<file path="config.mk">
export PLATFORM = asap7
export DESIGN_NAME = digit_display_scan
export DESIGN_NICKNAME = d
export VERILOG_FILES = /design/src/rtl/digit_display_scan_pkg.sv /design/src/rtl/digit_display_scan_seg7_decode.sv /design/src/rtl/digit_display_scan.sv
export SDC_FILE = /design/constraint.sdc
export NUM_CORES = 1
export LEC_CHECK = 0
export BUFFER_PORTS_ARGS = -buffer_cell BUFx2_ASAP7_75t_R
export CORE_AREA = 0.5 0.5 9.5 9.7
export CORNER = TC
export DETAILED_ROUTE_END_ITERATION = 8
export DIE_AREA = 0 0 10 10.2
export PLACE_DENSITY = 0.68
export REMOVE_ABC_BUFFERS = 1
export SETUP_SLACK_MARGIN = 5.0
export SYNTH_ARGS = -nofsm -noshare
export SYNTH_HDL_FRONTEND = slang
export SYNTH_SLANG_ARGS = --single-unit
</file>
<file path="constraint.sdc">
# times in ps, capacitances in fF
create_clock -name key_clk -period 838 [get_ports key_clk]
set_input_delay 83.8 -clock key_clk [delete_from_list [all_inputs] [get_ports key_clk]]
set_output_delay 83.8 -clock key_clk [all_outputs]
set_load 1 [all_outputs]
</file>
<file path="src/rtl/digit_display_scan_pkg.sv">
`default_nettype none
// ============================================================================
//  Module   : digit_display_scan_pkg
//  Purpose  : Shared constants for the HH:MM:SS digit scanner: segment
//             patterns, glyph table, scan state encoding and the positions
//             of the decimal-point separators.
//  Revision : 1.0  initial release
// ============================================================================
package digit_display_scan_pkg;

    // Number of physical digits on the display.
    localparam int NUM_DIGITS = 6;

    // Full 8-bit active-low segment words, dp in bit 7.
    localparam logic [7:0] SEG_BLANK = 8'hFF;
    localparam logic [7:0] SEG_DASH  = 8'hBF;

    // 7-bit active-low glyphs (g..a). Entries 10..15 are a dash (segment g only).
    localparam logic [6:0] GLYPH_DASH = 7'h3F;
    localparam logic [15:0][6:0] GLYPH_TABLE = {
        GLYPH_DASH, GLYPH_DASH, GLYPH_DASH, GLYPH_DASH, GLYPH_DASH, GLYPH_DASH,
        7'h10,  // 9
        7'h00,  // 8
        7'h78,  // 7
        7'h02,  // 6
        7'h12,  // 5
        7'h19,  // 4
        7'h30,  // 3
        7'h24,  // 2
        7'h79,  // 1
        7'h40   // 0
    };

    // Separator positions: dp on digit 2 (after minutes) and digit 4 (after hours).
    localparam logic [2:0] DP_POS_MIN  = 3'd2;
    localparam logic [2:0] DP_POS_HOUR = 3'd4;

    // Last active digit index for each display mode.
    localparam logic [2:0] LAST_IDX_6 = 3'd5;
    localparam logic [2:0] LAST_IDX_4 = 3'd3;

    // Scan sequencer states.
    typedef enum logic [1:0] {
        ST_OFF  = 2'd0,
        ST_SHOW = 2'd1,
        ST_GAP  = 2'd2
    } scan_state_t;

    // Bank of six BCD-ish digits; entry 0 = S0, entry 5 = H1.
    typedef logic [NUM_DIGITS-1:0][3:0] digit_bank_t;

    // Glyph lookup for one 4-bit value.
    function automatic logic [6:0] glyph_lookup(input logic [3:0] value);
        return GLYPH_TABLE[value];
    endfunction

endpackage
`default_nettype wire

</file>
<file path="src/rtl/digit_display_scan_seg7_decode.sv">
`default_nettype none
// ============================================================================
//  Module   : seg7_decode
//  Purpose  : Combinational 4-bit value to active-low 7-segment (g..a)
//             decoder; values above 9 render as a dash.
//  Revision : 1.0  initial release
// ============================================================================
module seg7_decode
    import digit_display_scan_pkg::*;
(
    input  logic [3:0] value_i,
    output logic [6:0] seg_o
);

    // Table lookup; the table itself carries the dash entries for 10..15.
    always_comb begin
        seg_o = glyph_lookup(value_i);
    end

endmodule
`default_nettype wire

</file>
<file path="src/rtl/digit_display_scan.sv">
`default_nettype none
// ============================================================================
//  Module   : digit_display_scan
//  Purpose  : Time-multiplexed driver for a six-digit common-anode 7-segment
//             display. Snapshots the HH:MM:SS digits at every frame start,
//             lights one digit at a time for DWELL cycles with a one-cycle
//             blank gap between digits, and marks the digit under the edit
//             cursor. Supports 6-digit and 4-digit frames.
//  Options  : CURSOR_BLINK_EN - when defined the cursor digit blinks with a
//             period of 2*BLINK_HALF frames; otherwise its dp is forced on.
//  Revision : 1.0  initial release
// ============================================================================
module digit_display_scan
    import digit_display_scan_pkg::*;
#(
    parameter int DWELL      = 2,
    parameter int BLINK_HALF = 32
)(
    input  logic       key_clk,
    input  logic       reset,
    input  logic       en,
    input  logic       mode,
    input  logic [3:0] H1,
    input  logic [3:0] H0,
    input  logic [3:0] M1,
    input  logic [3:0] M0,
    input  logic [3:0] S1,
    input  logic [3:0] S0,
    input  logic [2:0] cursor,
    output logic [5:0] an,
    output logic [7:0] seg,
    output logic       frame_done
);

    localparam int                 DWELL_W    = (DWELL > 1) ? $clog2(DWELL) : 1;
    localparam logic [DWELL_W-1:0] DWELL_LAST = DWELL_W'(DWELL - 1);

    // Reject nonsensical timing at elaboration.
    if (DWELL < 1 || BLINK_HALF < 1) begin : g_param_check
        $error("digit_display_scan: DWELL and BLINK_HALF must be at least 1");
    end

    scan_state_t        state_q, state_d;
    logic [2:0]         idx_q, idx_d;
    logic [DWELL_W-1:0] dwell_q, dwell_d;
    logic               six_q, six_d;
    digit_bank_t        shadow_q, shadow_d;
    logic [2:0]         cursor_q, cursor_d;

    logic [5:0]         an_d;
    logic [7:0]         seg_d;
    logic               frame_done_d;

    logic               w_frame_start;
    logic               w_frame_end;
    logic [2:0]         w_last_idx;
    logic [2:0]         w_last_idx_next;
    logic [3:0]         w_digit;
    logic [6:0]         w_glyph;
    logic               w_dp;
    logic               w_cursor_hit;

    // Sequencer: OFF -> SHOW(0) -> GAP -> SHOW(1) ... wrapping after digit N-1.
    always_comb begin
        state_d       = state_q;
        idx_d         = idx_q;
        dwell_d       = dwell_q;
        w_frame_start = 1'b0;
        w_frame_end   = 1'b0;
        w_last_idx    = six_q ? LAST_IDX_6 : LAST_IDX_4;
        if (!en) begin
            state_d = ST_OFF;
            idx_d   = 3'd0;
            dwell_d = '0;
        end else begin
            case (state_q)
                ST_OFF: begin
                    state_d       = ST_SHOW;
                    idx_d         = 3'd0;
                    dwell_d       = '0;
                    w_frame_start = 1'b1;
                end
                ST_SHOW: begin
                    if (dwell_q == DWELL_LAST) begin
                        state_d     = ST_GAP;
                        dwell_d     = '0;
                        w_frame_end = (idx_q == w_last_idx);
                    end else begin
                        dwell_d = dwell_q + 1'b1;
                    end
                end
                ST_GAP: begin
                    state_d = ST_SHOW;
                    dwell_d = '0;
                    if (idx_q == w_last_idx) begin
                        idx_d         = 3'd0;
                        w_frame_start = 1'b1;
                    end else begin
                        idx_d = idx_q + 3'd1;
                    end
                end
                default: begin
                    state_d = ST_OFF;
                    idx_d   = 3'd0;
                    dwell_d = '0;
                end
            endcase
        end
    end

    // Frame-start snapshot: digits, cursor and digit count are frozen for the frame.
    always_comb begin
        shadow_d        = shadow_q;
        cursor_d        = cursor_q;
        six_d           = six_q;
        if (w_frame_start) begin
            shadow_d = {H1, H0, M1, M0, S1, S0};
            cursor_d = cursor;
            six_d    = mode;
        end
        w_last_idx_next = six_d ? LAST_IDX_6 : LAST_IDX_4;
    end

    // Select the digit that will be lit after this edge.
    always_comb begin
        case (idx_d)
            3'd0:    w_digit = shadow_d[0];
            3'd1:    w_digit = shadow_d[1];
            3'd2:    w_digit = shadow_d[2];
            3'd3:    w_digit = shadow_d[3];
            3'd4:    w_digit = shadow_d[4];
            3'd5:    w_digit = shadow_d[5];
            default: w_digit = 4'd0;
        endcase
    end

    seg7_decode u_decode (
        .value_i (w_digit),
        .seg_o   (w_glyph)
    );

`ifdef CURSOR_BLINK_EN
    localparam int                 BLINK_W    = (BLINK_HALF > 1) ? $clog2(BLINK_HALF) : 1;
    localparam logic [BLINK_W-1:0] BLINK_LAST = BLINK_W'(BLINK_HALF - 1);

    logic [BLINK_W-1:0] blink_cnt_q, blink_cnt_d;
    logic               blink_vis_q, blink_vis_d;

    // Count completed frames and flip the cursor phase every BLINK_HALF of them.
    always_comb begin
        blink_cnt_d = blink_cnt_q;
        blink_vis_d = blink_vis_q;
        if (w_frame_end) begin
            if (blink_cnt_q == BLINK_LAST) begin
                blink_cnt_d = '0;
                blink_vis_d = ~blink_vis_q;
            end else begin
                blink_cnt_d = blink_cnt_q + 1'b1;
            end
        end
    end

    // Blink phase registers; the phase starts visible.
    always_ff @(posedge key_clk or negedge reset) begin
        if (!reset) begin
            blink_cnt_q <= '0;
            blink_vis_q <= 1'b1;
        end else begin
            blink_cnt_q <= blink_cnt_d;
            blink_vis_q <= blink_vis_d;
        end
    end
`endif

    // Pin values for the next cycle, computed from the next state so the pins
    // change on the same edge as the sequencer.
    always_comb begin
        an_d         = 6'h3F;
        seg_d        = SEG_BLANK;
        frame_done_d = w_frame_end;
        w_dp         = (idx_d == DP_POS_MIN) || (six_d && (idx_d == DP_POS_HOUR));
        w_cursor_hit = (cursor_d <= w_last_idx_next) && (cursor_d == idx_d);
        if (state_d == ST_SHOW) begin
            an_d  = ~(6'b000001 << idx_d);
            seg_d = {~w_dp, w_glyph};
`ifdef CURSOR_BLINK_EN
            if (w_cursor_hit && !blink_vis_q) begin
                an_d  = 6'h3F;
                seg_d = SEG_BLANK;
            end
`else
            if (w_cursor_hit) begin
                seg_d[7] = 1'b0;
            end
`endif
        end
    end

    // Sequencer state, frame snapshot and registered display pins.
    always_ff @(posedge key_clk or negedge reset) begin
        if (!reset) begin
            state_q    <= ST_OFF;
            idx_q      <= 3'd0;
            dwell_q    <= '0;
            six_q      <= 1'b0;
            shadow_q   <= '0;
            cursor_q   <= 3'd0;
            an         <= 6'h3F;
            seg        <= SEG_BLANK;
            frame_done <= 1'b0;
        end else begin
            state_q    <= state_d;
            idx_q      <= idx_d;
            dwell_q    <= dwell_d;
            six_q      <= six_d;
            shadow_q   <= shadow_d;
            cursor_q   <= cursor_d;
            an         <= an_d;
            seg        <= seg_d;
            frame_done <= frame_done_d;
        end
    end

endmodule
`default_nettype wire

</file>
### Word level (Yosys, flattened, before mapping)

Memory sizes are Yosys's and may differ from the RTL's.
Cells that the tools add are included.

| storage, ports and cells | value |
|---|---|
| register bits after elaboration | 49 |
| ROM bits | 112 |
| bits of input ports | 31 |
| output and inout port bits | 15 |
| memories kept | 1 |

| operators by class | value |
|---|---|
| add/sub/neg operators | 2 |
| order comparisons | 2 |
| eq/ne operators | 10 |
| shift operators | 1 |
| mux-type cells | 25 |
| bitwise operators | 2 |
| reductions and logical operators | 6 |

Memory list:

| name | depth | width | rd ports | clocked after memory_dff | write ports | RTL line | text |
|---|---|---|---|---|---|---|---|
| (no name shown) | 16 | 7 | 1 | 0 | 0 | digit_display_scan_pkg.sv:54 | `return GLYPH_TABLE[value];` |

Operators with widths:

| kind | count |
|---|---|
| $mux W24 | 1 |
| $pmux W4 S6 | 1 |
| $mux W3 | 5 |
| $mux W1 | 10 |
| $mux W8 | 1 |
| $mux W7 | 1 |
| $eq A3 B2 Y1 const B | 2 |
| $eq A3 B3 Y1 | 2 |
| $eq A3 B3 Y1 const B | 2 |
| $mux W6 | 1 |
| $not A6 Y6 | 1 |
| $pmux W3 S2 | 1 |
| $shl A1 B3 Y6 const A | 1 |
| $lt A4 B5 Y1 const B | 1 |
| $eq A2 B1 Y1 const B | 2 |
| $mux W2 | 2 |
| $pmux W2 S2 | 1 |
| $add A3 B1 Y3 const B | 1 |
| $eq A3 B1 Y1 const B | 1 |
| $le A3 B3 Y1 | 1 |
| $logic_not A3 Y1 | 1 |
| $eq A2 B2 Y1 const B | 1 |
| $logic_and A1 B1 Y1 | 2 |
| $logic_not A2 Y1 | 1 |
| 5 further kinds | 5 |

### Depth between registers and ports, before layout

| depth | value |
|---|---|
| depth in word-level cells | 11 |
| depth in mapped cells | 13 |
| gate-level depth less buffers | 9 |

### By module

From an unflattened synthesis, not the netlist that was laid out.

| unflattened totals | value |
|---|---|
| cell total of the unflattened synthesis | 265 |
| area, all modules | 38.389 sq um |

By module, submodules not included:

| module | times used | cells an instance | area an instance (sq um) |
|---|---|---|---|
| digit_display_scan | 1 | 238 | 35.925 |
| seg7_decode | 1 | 27 | 2.464 |

### Least setup slack after synthesis

No wires, ideal clock.

| path | value |
|---|---|
| path type | register to register |
| start | register idx_q[1] |
| end | register seg[3] |
| library setup time | 21.6 ps |
| data arrival time | 390.4 ps |
| setup slack | 426.0 ps |
| stages on the path, launching flop included | 13 |
| path buffers | 3 |
| cell sequence | DFFASRHQNx1 -> INVx1 -> OR4x1 -> AO31x2 -> BUFx12f -> OR2x2 -> AO33x2 -> OR4x1 -> BUFx6f -> OR2x2 -> BUFx6f -> OAI21x1 -> AO221x1 |

| on the way | value |
|---|---|
| word-level cells in the longest chain between the ends | 9 |

RTL lines:

| element | RTL line | text |
|---|---|---|
| start, declared | digit_display_scan.sv:44 | `logic [2:0] idx_q, idx_d;` |
| start signal, assigned | digit_display_scan.sv:213 | `idx_q <= idx_d;` |
| $add A3 B1 Y3 or $eq A3 B3 Y1 (tied branches) | digit_display_scan.sv:99, digit_display_scan.sv:95 |  |
| $mux W3 or $mux W1 (tied branches) | digit_display_scan.sv:95 | `if (idx_q == w_last_idx) begin` |
| $pmux W3 S2 or $pmux W1 S2 (tied branches) | digit_display_scan.sv:76 | `case (state_q)` |
| $mux W3 or $mux W1 (tied branches) | digit_display_scan.sv:71 | `if (!en) begin` |
| $eq A3 B3 Y1 (tied with other cells) | digit_display_scan.sv:126 | `case (idx_d)` |
| $pmux W4 S6 (*) | digit_display_scan.sv:126 |  |
| $mem_v2 Z16 W7 (*) | - |  |
| $mux W7 (not written as such) (*) | digit_display_scan_pkg.sv:54 |  |
| $mux W8 (*) | digit_display_scan.sv:183 | `if (state_d == ST_SHOW) begin` |
| net seg_d[3] | digit_display_scan.sv:51 | `logic [7:0] seg_d;` |
| end signal, assigned | digit_display_scan.sv:219 | `seg <= seg_d;` |
| end, declared | digit_display_scan.sv:31 | `output logic [7:0] seg,` |

Mark *: on every way through the listed nets, which the timed path passes. The rest lies on a longest branch. The select of a mux whose other input is x is not followed.

### Final worst setup path

| path | value |
|---|---|
| start | register state_q[0] |
| end | register seg[3] |

| on the way | value |
|---|---|
| word-level cells in the longest chain between the ends | 8 |

RTL lines:

| element | RTL line | text |
|---|---|---|
| start, declared | digit_display_scan.sv:43 | `scan_state_t state_q, state_d;` |
| start signal, assigned | digit_display_scan.sv:212 | `state_q <= state_d;` |
| $eq A2 B2 Y1 (tied with other cells) | digit_display_scan.sv:76 |  |
| $pmux W3 S2 or $pmux W1 S2 (tied branches) | digit_display_scan.sv:76 |  |
| $mux W3 or $mux W1 (tied branches) | digit_display_scan.sv:71 |  |
| $eq A3 B3 Y1 (tied with other cells) | digit_display_scan.sv:126 |  |
| $pmux W4 S6 | digit_display_scan.sv:126 |  |
| $mem_v2 Z16 W7 | - |  |
| $mux W7 (not written as such) | digit_display_scan_pkg.sv:54 |  |
| $mux W8 (*) | digit_display_scan.sv:183 |  |
| net seg_d[3] | digit_display_scan.sv:51 |  |

Marked as above.

==> impl_metrics.csv <==
group,metric,value,unit
status,status,"finished clean",
routing,wirelength,699,um
yosys,synth_top_area_frac,0.4715,
hold_path,hp-class,"in2reg",
timing,fmax,1.860,GHz
hold_path,min_path_cells,2,
worst_setup_path,reg2reg_depth,8,
yosys,yosysWarnings,1,
worst_setup_path,crit_path_end_kind,"flip-flop",
final_layout,fin_nets,382,
clock_network,numCtsBuffers,5,
yosys,synthSimpleGateAreaFrac,0.2494,
yosys,synth_compound_area_frac,0.1751,
clock_network,clk_latency,58,ps
worst_setup_path,cp_max_fo,56,
routing,drt-wirelength-per-cell,1.672,um
yosys,netlist_area,39.40,um^2
timing,min_period_over_period,0.6416,
routing,drtPass1Iterations,3,
worst_setup_path,cp-start-kind,"flip-flop",
clock_network,cts.sinks,49,
clock_network,cts_root_buffer,"BUFx2",
yosys,async_flop_share,1.000,
worst_setup_path,cp.required,879,ps
timing,min_period,537.6,ps
grt,grt-ovfl-total,0,
clock_network,cts_tree,"built",
yosys,seq_area_frac_synth,0.4715,
placement,hpwl,518.9,um
floorplan,coreArea,79.39,um^2
grt,grt_pass1_wl,1.116,mm
power,p_leak,30.42,nW
timing,timing.hold.ws,41.52,ps
clock_network,hold_buffers,0,
yosys,yosysUniqueCellTypes,36,
timing,slew_headroom,0.2747,
yosys,netlist_top_cells_area,"DFFASRHQNx1 (47%), NAND2x1 (9.1%), OA21x2 (4.7%)",
floorplan,rows,33,
clock_network,cts_setup_buffers,0,
routing,ant_nets,0,
final_layout,drive_gt1_frac,0.3409,
final_layout,syn2layout_area_growth,15.03,%
yosys,synth_comb_area_leader,"simple AND/OR/NAND/NOR gates",
routing,num_vias,2638,
floorplan,start_util,0.4962,
power,max-vdd-ir-drop,1.056,mV
floorplan,ios,46,
grt,grt_usage,0.08853,
yosys,ys_ff_latch,49,
yosys,synth.largest_area_cell,"DFFASRHQNx1",
clock_network,clkSlewWorstSetupHoldPaths,45,ps
routing,vias_per_cell,6.311,
worst_setup_path,crit_arrival,579,ps
timing,slew_viol_final,0,
timing,rsz0062_at_grt,"no",
worst_setup_path,path_class,"reg2reg",
timing,worst_pin_slew,232.1,ps
yosys,synthXorXnorAreaFrac,0.01221,
yosys,synth-adder-area-share,0,
clock_network,cts_resized,0,
final_layout,num_antenna_cells,0,
timing,clock_skew,5.922,ps
power,power_per_cell_area,4104,nW/um^2
clock_network,ctsHtreeMaxLevel,2,
final_layout,final.fill_count,445,
timing,fin_setup_tns,0,ps
floorplan,chipHeight,10.20,um
timing,finalSetupViolations,0,
timing,hold_viol,0,
floorplan,dieArea,102.0,um^2
job,maxCapViolCount,0,
routing,drt_iter0_drc,87,
placement,gp_congestion,0.5342,
floorplan,fp.dieW,10,um
yosys,syn_avg_cell_area,0.1475,um^2
grt,grt_start_max_net_pins,57,
grt,first_global_vias,2433,
routing,drc,0,
yosys,syn_inst,267,
clock_network,cts_buffer_depth,2,
power,p_total,0.1860,mW
placement,numPortBuffers,45,
yosys,synthFlopType,"DFFASRHQNx1",
## registers in the layout, indices dropped and copies added (netlist names)
name and cells:
dwell_q 1, six_q 1, state_q 2, frame_done 1
idx_q 3, an 6, seg 8, cursor_q 3
shadow_q 24
## logic make-up after synthesis
group,count (synthesis)
flops,49
compound gates,59
xor+xnor,3
other cells,1
simple gates,107
buf+inv,48
## cell type report
type | count | area [um^2] | area share
flip-flops and latches | 49 | 18.57 | 0.4099
multi-input cells | 169 | 17.20 | 0.3797
repair buffers | 46 | 3.368 | 0.07432
tie cells | 49 | 2.143 | 0.04730
well taps | 66 | 1.925 | 0.04247
inverters | 31 | 1.400 | 0.03089
clock buffers | 6 | 0.5395 | 0.01190
clock inverters | 2 | 0.1604 | 0.003539
## stage by stage
step | util | worst slack [ps] | instance area, um^2 | std cells
3_3_place_gp | 0.5620 | 294.9 | 44.61 | 410
4_1_cts | 0.5708 | 304.1 | 45.31 | 418
3_5_place_dp | 0.5620 | 287.4 | 44.61 | 410
2_1_floorplan | - | 351.2 | 39.32 | 298
5_1_grt | 0.5708 | 280.6 | 45.31 | 418
6_report | 0.5708 | 300.4 | 45.31 | 418
## Yosys cell counts (6+ instances only)
cell,n
OA21x2,18
INVx1,28
OR3x1,9
NAND2x1,41
AND2x2,15
OA211x2,6
OR4x1,8
AO21x1,10
OR2x2,14
AND4x1,7
DFFASRHQNx1,49
## per-layer routing
layer  GRT usage  wire length, um  vias to the layer above
M2        0.2010              257                     1424
M3        0.1839              353                      161
M1             -                -                     1022
M4       0.02448               69                       31
M5       0.02180               18                        0
M7             0                0                        -
M6             0                0                        0
## power by group
| group | internal, mW | switching, mW |
|---|---|---|
| Clock | 0.0112 | 0.0223 |
| Combinational | 0.0310 | 0.0335 |
| Sequential | 0.0801 | 0.00780 |
| Total | 0.122 | 0.0636 |
## layout by cell type, fill, tap and decap left out, drive strengths merged, types with 4 or more instances in the layout
cell,netlist,final
BUF,17,52
DFFASRHQN,49,49
TIEHI,1,49
NAND2,41,41
INV,31,33
OA21,18,18
AND2,15,15
OR2,14,14
AO21,10,10
OR3,9,9
OR4,8,8
AND4,7,7
OA211,6,6
AND3,6,6
OAI21,5,5
AO32,4,4
## critical path, cell delays in order, from the launching register on
cell and delay [ps]:
DFFASRHQNx1 91, NAND2x1 60, AO31x2 136, NAND2x1 28
AO33x2 48, OR4x1 59, OR2x2 45, OAI21x1 15
AO221x1 26
## path summary, 6_finish.rpt
kind / slack (ps) / start / end
worst max register to register: 300 / state_q[0] / seg[3]
worst min-delay path: 42 / M1[3] / shadow_q[15]
min in group asynchronous: 57 / reset / dwell_q
worst min register to register: 63 / dwell_q / state_q[1]
max in group asynchronous: 697 / reset / seg[3]
worst max-delay path: 300 / state_q[0] / seg[3]
Note: power is estimated with default switching activity, not from simulation.
